**src/rtl/mips_pkg.sv**
```systemverilog
// Shared types and constants for the mux_n_pipe block: FSM state encoding
// and the default channel width.
package mips_pkg;

  localparam int DEFAULT_WIDTH = 32;

  typedef enum logic [1:0] {
    EMPTY = 2'd0,
    ONE   = 2'd1,
    TWO   = 2'd2
  } state_t;

endpackage

```
**src/rtl/mux_n_comb.sv**
```systemverilog
// Combinational N:1 word selector. A select value with no matching channel
// (sel >= N) yields an all-zero word.
module mux_n_comb
  import mips_pkg::*;
#(
  parameter int WIDTH = DEFAULT_WIDTH,
  parameter int N     = 4,
  parameter int SELW  = 2
) (
  input  logic [SELW-1:0]    sel,
  input  logic [N*WIDTH-1:0] a_in,
  output logic [WIDTH-1:0]   y
);

  logic [N-1:0]     hit;
  logic [WIDTH-1:0] masked [N];

  // AND-OR tree: out-of-range selects hit no channel, so zero-fill is free.
  genvar gi;
  generate
    for (gi = 0; gi < N; gi++) begin : g_ch
      assign hit[gi]    = (sel == SELW'(gi));
      assign masked[gi] = a_in[gi*WIDTH +: WIDTH] & {WIDTH{hit[gi]}};
    end
  endgenerate

  always_comb begin
    y = '0;
    for (int k = 0; k < N; k++) begin
      y = y | masked[k];
    end
  end

endmodule

```
**src/rtl/mux_n_pipe.sv**
```systemverilog
// Pipelined N:1 mux with a valid/ready interface, a main output register and
// one skid register. Optional sticky out-of-range flag under MUX_SEL_CHECK_EN.
module mux_n_pipe
  import mips_pkg::*;
#(
  parameter int WIDTH = DEFAULT_WIDTH,
  parameter int N     = 4,
  parameter int SELW  = 2
) (
  input  logic               clk,
  input  logic               rst,
  input  logic               in_valid,
  output logic               in_ready,
  input  logic [SELW-1:0]    sel,
  input  logic [N*WIDTH-1:0] a_in,
  output logic               out_valid,
  input  logic               out_ready,
  output logic [WIDTH-1:0]   y
`ifdef MUX_SEL_CHECK_EN
  ,
  output logic               sel_err
`endif
);

  state_t           state_q, state_d;
  logic [WIDTH-1:0] main_q, main_d;
  logic [WIDTH-1:0] skid_q, skid_d;
  logic             in_ready_q, in_ready_d;
  logic             out_valid_q, out_valid_d;
  logic [WIDTH-1:0] sel_word;
  logic             accept;
  logic             xfer;

  mux_n_comb #(
    .WIDTH (WIDTH),
    .N     (N),
    .SELW  (SELW)
  ) u_sel (
    .sel  (sel),
    .a_in (a_in),
    .y    (sel_word)
  );

  assign accept = in_valid && in_ready_q;
  assign xfer   = out_valid_q && out_ready;

  always_comb begin
    state_d = state_q;
    main_d  = main_q;
    skid_d  = skid_q;
    case (state_q)
      EMPTY: begin
        if (accept) begin
          main_d  = sel_word;
          state_d = ONE;
        end
      end
      ONE: begin
        if (accept && xfer) begin
          main_d = sel_word;
        end else if (accept) begin
          skid_d  = sel_word;
          state_d = TWO;
        end else if (xfer) begin
          state_d = EMPTY;
        end
      end
      TWO: begin
        if (xfer) begin
          main_d  = skid_q;
          state_d = ONE;
        end
      end
      default: state_d = EMPTY;
    endcase
    // Handshake outputs are registered, derived from the next state.
    in_ready_d  = (state_d != TWO);
    out_valid_d = (state_d != EMPTY);
  end

  always_ff @(posedge clk) begin
    if (rst) begin
      state_q     <= EMPTY;
      main_q      <= '0;
      skid_q      <= '0;
      in_ready_q  <= 1'b1;
      out_valid_q <= 1'b0;
    end else begin
      state_q     <= state_d;
      main_q      <= main_d;
      skid_q      <= skid_d;
      in_ready_q  <= in_ready_d;
      out_valid_q <= out_valid_d;
    end
  end

  assign in_ready  = in_ready_q;
  assign out_valid = out_valid_q;
  assign y         = main_q;

`ifdef MUX_SEL_CHECK_EN
  logic sel_err_q, sel_err_d;

  always_comb begin
    sel_err_d = sel_err_q | (accept && (int'(sel) >= N));
  end

  always_ff @(posedge clk) begin
    if (rst) begin
      sel_err_q <= 1'b0;
    end else begin
      sel_err_q <= sel_err_d;
    end
  end

  assign sel_err = sel_err_q;
`endif

endmodule

```
**config.mk**
```make
export PLATFORM = asap7
export DESIGN_NAME = mux_n_pipe
export DESIGN_NICKNAME = d
export VERILOG_FILES = /design/src/rtl/mips_pkg.sv /design/src/rtl/mux_n_comb.sv /design/src/rtl/mux_n_pipe.sv
export SDC_FILE = /design/constraint.sdc
export NUM_CORES = 1
export LEC_CHECK = 0
export BUFFER_PORTS_ARGS = -buffer_cell BUFx2_ASAP7_75t_R
export CAP_MARGIN = 20
export CORE_MARGIN = 2.5
export CORE_UTILIZATION = 58
export CORNER = WC
export CTS_CLUSTER_DIAMETER = 5
export DETAILED_ROUTE_END_ITERATION = 10
export HOLD_SLACK_MARGIN = 5.0
export PLACE_DENSITY = 0.87
export SKIP_CTS_REPAIR_TIMING = 1
export SLEW_MARGIN = 10
export SYNTH_ARGS = -nofsm -noshare
export SYNTH_HDL_FRONTEND = slang
export SYNTH_HIERARCHICAL = 1
export SYNTH_MINIMUM_KEEP_SIZE = 0
export SYNTH_SLANG_ARGS = --single-unit
```
**constraint.sdc**
```tcl
# times in ps, capacitances in fF
create_clock -name clk -period 1000 [get_ports clk]
set_input_delay 50 -clock clk [delete_from_list [all_inputs] [get_ports clk]]
set_output_delay 50 -clock clk [all_outputs]
set_load 2 [all_outputs]
```
Word level (Yosys, flattened, before mapping)
Cells that the tools add are included.
Storage, ports and cells
  flip-flop bits (word level): 68
  input bits: 134
  output and inout bits: 34
  logic and storage cells: 41
Cells by class
  equality and inequality tests: 9
  muxes and demuxes: 10
  bitwise gates (word level): 8
  reductions and logical operators: 9
Operator list (number)
  32-bit AND: 4
  32-bit 2-to-1 mux: 3
  32-bit OR: 3
  32-bit case mux with 3 select lines: 1
  2-bit 2-to-1 mux: 5
  2-bit != test (second input constant): 4
  2-bit == test (second input constant): 3
  2-bit case mux with 3 select lines: 1
  2-bit by 1-bit == test with 1-bit output (second input constant): 2
  2-bit logical NOT: 2
  4-bit AND reduction: 1
  1-bit logical AND: 3
  3-bit AND reduction: 1
  3-bit nonzero test: 1
  2-bit nonzero test: 1
  1-bit inverter: 1

Depth between registers and ports, before layout
Gate-level depths: netlist of the first run.
  word-level depth: 7
  depth in mapped cells: 8
  depth with buffers taken out: 6

By module
The synthesis of the first run kept the hierarchy.
Modules (own cells, without submodules)
  mux_n_pipe: times used 1, cells each 425, area each 51.161 µm², sequential area each 19.829 µm²
  mux_n_comb: times used 1, cells each 245, area each 23.445 µm², sequential area each 0.000 µm²

Worst setup path after synthesis of the first run
No wires, ideal clock.
  kind: register to register
  start: register state_q[1]
  end: register main_q[10], in the netlist y[10]
  setup time: 28.1 ps
  arrival time: 356.3 ps
  required time: 971.9 ps
  setup slack: 615.7 ps
  cell stages (with the launch flop): 7
  buffers on the path: 2
  period minus slack after synthesis: 384.3 ps
  cell sequence: DFFHQNx1 INVx2 BUFx6f OR5x2 NAND3x2 BUFx6f AO21x2
On the way
  longest elaborated chain between the ends: 3
  elaborated cells on any way between the ends: 9
  those cells by class: eq/ne (5); mux (1); reduce/logical (3)
RTL lines
  start: declaration: line mux_n_pipe.sv:25  | state_t state_q, state_d;
  start signal: assignment: line mux_n_pipe.sv:89  | state_q <= state_d;
  2-bit by 1-bit == test with 1-bit output, or another cell as far along: line mux_n_pipe.sv:51  | case (state_q)
  2-bit != test (no source line) / 3-bit nonzero test (equally long branches)
  4-bit AND reduction (no source line)
  end signal: assignment: line mux_n_pipe.sv:90  | main_q <= main_d;
  end: declaration: line mux_n_pipe.sv:26  | logic [WIDTH-1:0] main_q, main_d;
Parallel ways exist; a longest one is shown, timed or not.
A chain may end at the register's enable or synchronous reset.

Worst setup path after layout of the first run
  start: register state_q[1]
  end: register skid_q[9]
On the way
  longest elaborated chain between the ends: 2
RTL lines
  2-bit by 1-bit == test with 1-bit output: line mux_n_pipe.sv:51
  3-bit AND reduction (no source line)
  end signal: assignment: line mux_n_pipe.sv:91  | skid_q <= skid_d;
  end: declaration: line mux_n_pipe.sv:27  | logic [WIDTH-1:0] skid_q, skid_d;
Every way passes these cells.

==> results.json, run 1 <==
{
  "outcome": "finished, final reports clean",
  "syn-num-nets": 804,
  "yosys_warnings": 33,
  "arrival_ps": 698,
  "rsz0062_at_grt": "false",
  "finalCritPeriodShare_pct": 61.3,
  "avgRoutedWirePerCell_um": 2.20,
  "worstSetupStartpoint": "state_q[1]",
  "cpLargestDelayFamily": "buffers and inverters",
  "grt_pass1_wl_mm": 2.82,
  "final_area_um2": 83.0,
  "peakVddDrop_uv": 1670,
  "nFillCells": 655,
  "drt_wl_total_mm": 1.86,
  "slowest_delay_ps": 102,
  "r2r-start": "state_q[1]",
  "dp_hpwl_mm": 1.44,
  "required_ps": 1085,
  "clockBufferDepth": 2,
  "layout-drive-gt1-share_pct": 51.4,
  "area_growth_pct": 11.2,
  "die_h_um": 16.3,
  "io_pins": 168,
  "track_usage_pct": 8.09,
  "avgSynthCellArea_um2": 0.111,
  "cts_tree": "done",
  "hold_violations": 0,
  "cts_max_level": 3,
  "critPathBufInv": 3,
  "whs_path_depth": 3,
  "cp-end-kind": "flip-flop",
  "dr.pass1.iters": 4,
  "ys_ff_latch": 68,
  "powerDensity_nw_per_um2": 2490,
  "r2r_cells": 6,
  "final_common_cell": "BUFx2",
  "path_class": "flip-flop to flip-flop",
  "drv_slew": 0,
  "core_um2": 125,
  "synth_cells": 670,
  "start_util_pct": 59.7,
  "finalClockSkew_ps": 6.32,
  "num_rows": 41,
  "vias": 6190,
  "ant_nets": 0,
  "nets": 895,
  "syn_area_um2": 74.6,
  "min_period_ps": 613,
  "setup_tns_ps": 0,
  "post_dp_cell_area_um2": 80.7,
  "drc_errors": 0,
  "grt_pass1_vias": 5514,
  "clkLatencyLatePin_ps": 92,
  "fp.dieArea_um2": 267,
  "routed_via_density": 7.30,
  "port_buffers": 167,
  "setup_viol": 0,
  "synth_cell_types": 24,
  "die_w_um": 16.3,
  "hold_end": "in_ready",
  "m2Wirelength_um": 583,
  "crit_chain": "INVx2, OR3x1, BUFx2, NOR2x1, BUFx2, OA211x2",
  "cts_buffers": 9,
  "cp_slowest_cell": "INVx2",
  "slew_headroom_pct": 13.7,
  "min_from": "rst",
  "critPathLaunchType": "flip-flop",
  "ys_seq_area_share_pct": 26.6,
  "gp_congestion": 0.560,
  "wl_m3_um": 733,
  "r2r_end": "skid_q[9]",
  "hp-class": "input pin to flip-flop",
  "r2r_slack_ps": 387,
  "n_antenna_cell": 0,
  "clk_pin_slew_ps": 34,
  "grt_max_degree": 98,
  "leakage_nw": 945,
  "path_max_fanout": 38,
  "max_clock_freq_ghz": 1.63,
  "final_cell_mix": "174 x BUFx2, 132 x INVx1, 128 x OA211x2, 67 x DFFHQNx1, 66 x NAND2x1",
  "drv_cap": 0,
  "numClockSinks": 68,
  "cts_root_buf": "BUFx4",
  "gr-total-overflow": 0,
  "cpMostUsedCell": "BUFx2",
  "drt-initial-drc-count": 266,
  "m4WireLength_um": 401,
  "tightest_slew_ps": 276
}
[worst min-delay path: cells and delay by family]
family,cells,cell delay [ps]
compound gates,1,29
buf+inv,2,55
[state kept, by name, summed over array words and instances, names as in the netlist]
register and flops:
skid_q 32, in_ready 1, out_valid 1, y 32, state_q 2
[where the power goes]
group	internal [mW]	total (mW)	switching, mW
sequential	0.0778	0.0823	0.00431
combinational	0.0364	0.0739	0.0367
clock	0.0271	0.0506	0.0235
total	0.141	0.207	0.0646
[Yosys cell counts (all sizes together)]
cell type | instances | area (um2)
OR4 | 2 | 0.219
NOR2 | 33 | 4.75
BUF | 95 | 8.91
AND3 | 1 | 0.0875
OR5 | 1 | 0.131
OA21 | 2 | 0.204
XOR2 | 1 | 0.160
AND5 | 32 | 3.73
NAND2 | 66 | 5.77
DFFHQN | 68 | 19.8
OR3 | 33 | 2.89
OR2 | 1 | 0.0875
OA211 | 128 | 14.9
NAND3 | 1 | 0.292
AO21 | 68 | 6.39
INV | 136 | 5.99
AOI21 | 2 | 0.233
[worst max-delay path by stage]
stage,endpoint,slack (ps),cells past startpoint
floorplan,y[10],616,6
global placement,skid_q[23],415,6
detailed placement,skid_q[9],410,6
CTS,skid_q[9],402,6
global route,skid_q[9],375,6
finish,skid_q[9],387,6
[stage by stage]
stage | total power, mW | instances | utilization [%] | setup WS [ps] | hold slack [ps]
3_5_place_dp | 0.158 | 829 | 64.6 | 410 | 82.2
4_1_cts | 0.207 | 845 | 66.2 | 402 | -21.9
3_3_place_gp | 0.158 | 829 | 64.6 | 415 | 80.3
6_report | 0.207 | 848 | 66.4 | 387 | 18.8
2_1_floorplan | 0.149 | 670 | - | 616 | 41.3
5_1_grt | 0.213 | 848 | 66.4 | 375 | 16.2
[area by class of cell]
cell class	count	area (um2)	share of cell area [%]
Multi-Input combinational cell	371	39.9	48.1
Sequential cell	68	19.8	23.9
Timing Repair Buffer	175	12.8	15.4
Inverter	136	6.02	7.26
Tap cell	82	2.39	2.88
Clock buffer	13	1.74	2.09
Clock inverter	3	0.277	0.334
[cells by family after synthesis]
kind of cell           count (synthesis)  share of synthesized area (%)
buffers and inverters                231                           20.0
flip-flops                            68                           26.6
AND/OR/NAND/NOR                      170                           24.1
XOR/XNOR                               1                          0.215
AO/OA/AOI/OAI                        200                           29.2
[routing by layer]
metal / track usage, % / up-vias
M6: 0 / 0
M2: 16.0 / 3105
M3: 13.2 / 552
M5: 4.03 / 2
M1: - / 2430
M7: 0 / -
M4: 7.22 / 101
(Power assumes the default switching activity.)
==> run 2: changes to the inputs <==
--- a/config.mk
+++ b/config.mk
@@ -8,12 +8,12 @@
 export BUFFER_PORTS_ARGS = -buffer_cell BUFx2_ASAP7_75t_R
 export CAP_MARGIN = 20
 export CORE_MARGIN = 2.5
-export CORE_UTILIZATION = 58
+export CORE_UTILIZATION = 54
 export CORNER = WC
 export CTS_CLUSTER_DIAMETER = 5
 export DETAILED_ROUTE_END_ITERATION = 10
 export HOLD_SLACK_MARGIN = 5.0
-export PLACE_DENSITY = 0.87
+export PLACE_DENSITY = 0.82
 export SKIP_CTS_REPAIR_TIMING = 1
 export SLEW_MARGIN = 10
 export SYNTH_ARGS = -nofsm -noshare
==> constraint.sdc (replaced) <==
# times in ps, capacitances in fF
create_clock -name clk -period 587 [get_ports clk]
set_input_delay 29.35 -clock clk [delete_from_list [all_inputs] [get_ports clk]]
set_output_delay 29.35 -clock clk [all_outputs]
set_load 2 [all_outputs]
==> results.json, run 2 (synthesis gave the netlist of run 1 again) <==
{
  "min_period_ps": 490,
  "finalCritPeriodShare_pct": 83.5,
  "final_cell_mix": "178 x BUFx2, 132 x INVx1, 128 x OA211x2, 67 x DFFHQNx1, 66 x NAND2x1",
  "fin_util_pct": 64.0,
  "cts_tree": "done",
  "hold_violations": 0,
  "clk_pin_slew_ps": 32,
  "peakVddDrop_uv": 2220,
  "critPathLaunchType": "flip-flop",
  "grt_pass1_vias": 5543,
  "clockBufferDepth": 2,
  "routed_via_density": 7.24,
  "holdWs_ps": 28.7,
  "die_w_um": 16.8,
  "n_antenna_cell": 0,
  "grt_pass1_wl_mm": 2.83,
  "setup_tns_ps": 0,
  "cts_root_buf": "BUFx4",
  "ant_nets": 0,
  "clkLatencyLatePin_ps": 91,
  "multiInputGateArea_um2": 39.9,
  "avgRoutedWirePerCell_um": 2.20,
  "finalClockSkew_ps": 6.65,
  "drv_slew": 0,
  "rsz0062_at_grt": "false",
  "outcome": "finished, final reports clean",
  "powerDensity_nw_per_um2": 4350,
  "required_ps": 657,
  "num_rows": 42,
  "max_clock_freq_ghz": 2.04,
  "tightest_slew_ps": 197,
  "nFillCells": 708,
  "dpl_worst_slack_ps": 101,
  "layout-drive-gt1-share_pct": 52.0,
  "setup_viol": 0,
  "drt_wl_total_mm": 1.89,
  "port_buffers": 167,
  "area_growth_pct": 13.5,
  "track_usage_pct": 7.73,
  "dp_hpwl_mm": 1.46,
  "hp-class": "input pin to flip-flop",
  "drc_errors": 0,
  "register_area_um2": 19.8,
  "drt-initial-drc-count": 283,
  "numClockSinks": 68,
  "finalPower_uw": 368,
  "path_max_fanout": 33,
  "final_common_cell": "BUFx2",
  "path_class": "flip-flop to flip-flop",
  "core_um2": 132,
  "gp_congestion": 0.546,
  "cts_buffers": 9,
  "cts_max_level": 3,
  "vias": 6221,
  "cp-end-kind": "flip-flop",
  "drv_cap": 0,
  "dr.pass1.iters": 4,
  "fp.dieArea_um2": 281,
  "grt_max_degree": 98,
  "gr-total-overflow": 0,
  "start_util_pct": 56.4,
  "worst_slack_ps": 97.0,
  "leakage_nw": 980,
  "slew_headroom_pct": 38.3,
  "arrival_ps": 560,
  "nets": 904,
  "io_pins": 168,
  "die_h_um": 16.8
}
-- run 2: report_power, final --
group | internal, mW | switching (mW)
logic | 0.0636 | 0.0658
registers | 0.133 | 0.00477
clock network | 0.0623 | 0.0379
-- run 2: routing by layer --
metal / vias up / wire (um) / track usage, % / part of all wire [%]
M2: 3125 / 602 / 15.7 / 32
M3: 538 / 734 / 11.8 / 39
M5: 0 / 161 / 4.59 / 8.5
M1: 2447 / - / - / -
M4: 111 / 393 / 6.71 / 21
M6: 0 / 0 / 0 / 0
M7: - / 0 / 0 / 0
-- run 2: layout make-up --
class / count / area share (%)
well taps: 84 / 2.89
repair buffers: 184 / 16.6
multi-input cells: 371 / 47.1
inverters: 136 / 7.11
flip-flops and latches: 68 / 23.4
clock buffers: 16 / 2.86
-- run 2: path summary, 6_finish.rpt --
path	startpoint	end	slack, ps	cells past startpoint
worst max-delay path	state_q[0]	y[16]	97	4
worst min-delay path	in_valid	state_q[0]	29	4
worst max register to register	state_q[0]	y[16]	97	4
worst min register to register	skid_q[15]	skid_q[15]	113	2
-- run 2: worst max-delay path, stage by stage (launching register included) --
cell and delay [ps]:
DFFHQNx2 114, INVx1 30, OR4x2 133, NAND3x2 132, AO21x2 57
-- run 2: stage by stage --
step	std cells	instance area (um2)
floorplan	670	74.6
CTS	852	83.7
finish	859	84.7
global placement	836	81.3
global route	859	84.7
detailed placement	836	81.3
==> run 3: changes to the inputs <==
==> constraint.sdc (replaced) <==
# times in ps, capacitances in fF
create_clock -name clk -period 490 [get_ports clk]
set_input_delay 24.5 -clock clk [delete_from_list [all_inputs] [get_ports clk]]
set_output_delay 24.5 -clock clk [all_outputs]
set_load 2 [all_outputs]
==> results.json, run 3 (synthesis gave the netlist of run 1 again) <==
{
  "finalCritPeriodShare_pct": 85.1,
  "nFillCells": 717,
  "grt_max_degree": 98,
  "num_rows": 42,
  "cts_max_level": 3,
  "p_comb_share_pct": 39.3,
  "clk_pin_slew_ps": 30,
  "drv_slew": 0,
  "holdWs_ps": 11.8,
  "worst_slack_ps": 73.1,
  "leakage_nw": 952,
  "setup_tns_ps": 0,
  "n_antenna_cell": 0,
  "gr-total-overflow": 0,
  "switching_share_pct": 31.7,
  "io_pins": 168,
  "path_class": "flip-flop to flip-flop",
  "clkLatencyLatePin_ps": 90,
  "clockBufferDepth": 2,
  "port_buffers": 167,
  "numClockSinks": 68,
  "cp-end-kind": "flip-flop",
  "p_int_uw": 272,
  "outcome": "finished, final reports clean",
  "grt_pass1_vias": 5482,
  "required_ps": 574,
  "peakVddDrop_uv": 1910,
  "dp_hpwl_mm": 1.48,
  "finalClockSkew_ps": 5.34,
  "drv_cap": 0,
  "critPathLaunchType": "flip-flop",
  "die_w_um": 16.8,
  "drt-initial-drc-count": 311,
  "final_common_cell": "BUFx2",
  "vias": 6210,
  "cts_root_buf": "BUFx4",
  "crit_chain": "INVx2, OR5x2, BUFx2, AND5x1, AO21x2",
  "final_cells": 862,
  "final_area_um2": 83.6,
  "layout-drive-gt1-share_pct": 52.2,
  "slew_headroom_pct": 17.2,
  "max_clock_freq_ghz": 2.40,
  "gp_congestion": 0.554,
  "drt_wl_total_mm": 1.92,
  "routed_via_density": 7.20,
  "path_max_fanout": 32,
  "core_um2": 132,
  "slowest_delay_ps": 96,
  "hp-class": "input pin to flip-flop",
  "grt_pass1_wl_mm": 2.87,
  "fp.dieArea_um2": 281,
  "die_h_um": 16.8,
  "fin_util_pct": 63.2,
  "post_dp_cell_area_um2": 81.8,
  "pwr-share-seq_pct": 41.1,
  "min_period_ps": 417,
  "drc_errors": 0,
  "ant_nets": 0,
  "tightest_slew_ps": 265,
  "avgRoutedWirePerCell_um": 2.23,
  "arrival_ps": 501,
  "m4WireLength_um": 402,
  "powerDensity_nw_per_um2": 4780,
  "nets": 907,
  "track_usage_pct": 7.94,
  "final_cell_mix": "188 x BUFx2, 132 x INVx1, 128 x OA211x2, 67 x DFFHQNx1, 66 x NAND2x1",
  "rsz0062_at_grt": "false",
  "hold_violations": 0,
  "cts_tree": "done",
  "setup_viol": 0,
  "dr.pass1.iters": 4,
  "dp.cells": 841,
  "m2Wirelength_um": 632,
  "wl_m3_um": 740,
  "cts_buffers": 9,
  "dpl_worst_slack_ps": 55.0,
  "power_frac_clock_pct": 19.6,
  "cp_slowest_cell": "OR5x2",
  "start_util_pct": 56.4,
  "finalPower_uw": 400,
  "netSwitchingPower_uw": 127,
  "area_growth_pct": 12.0
}
run 3: per-layer routing:
layer	GRT usage [%]	vias to the layer above	part of all wire, %
M7	0	-	0
M4	6.97	101	21
M5	4.22	0	7.6
M6	0	0	0
M2	16.2	3142	33
M1	-	2453	-
M3	12.4	514	39
run 3: area by class of cell:
class	instances	area, um2	share of cell area, %
clock buffer	16	1.43	1.71
multi-input combinational	371	39.9	47.7
timing repair buffer	187	13.9	16.7
inverter	136	6.02	7.21
tap	84	2.45	2.93
sequential	68	19.8	23.7
run 3: critical path: cells and delay by family (launching register included):
kind            cells  cell delay [ps]
flops               1               94
compound gates      1               39
simple gates        2              162
buf+inv             2              109
run 3: path summary, 6_finish.rpt:
check,startpoint,endpoint,slack (ps),cells after the start
worst max register to register,state_q[1],y[6],73,5
worst min-delay path,out_ready,in_ready,12,3
worst max-delay path,state_q[1],y[6],73,5
worst min register to register,skid_q[8],skid_q[8],114,2
run 3: power by group through the flow:
| stage | Combinational [mW] | Sequential, mW | Clock, mW |
|---|---|---|---|
| final | 0.157 | 0.164 | 0.0782 |
| after global routing | 0.165 | 0.165 | 0.0831 |
| after global placement | 0.155 | 0.169 | 0 |
| after floorplan | 0.134 | 0.169 | 0 |
| after detailed placement | 0.156 | 0.170 | 0 |
| after CTS | 0.157 | 0.165 | 0.0783 |
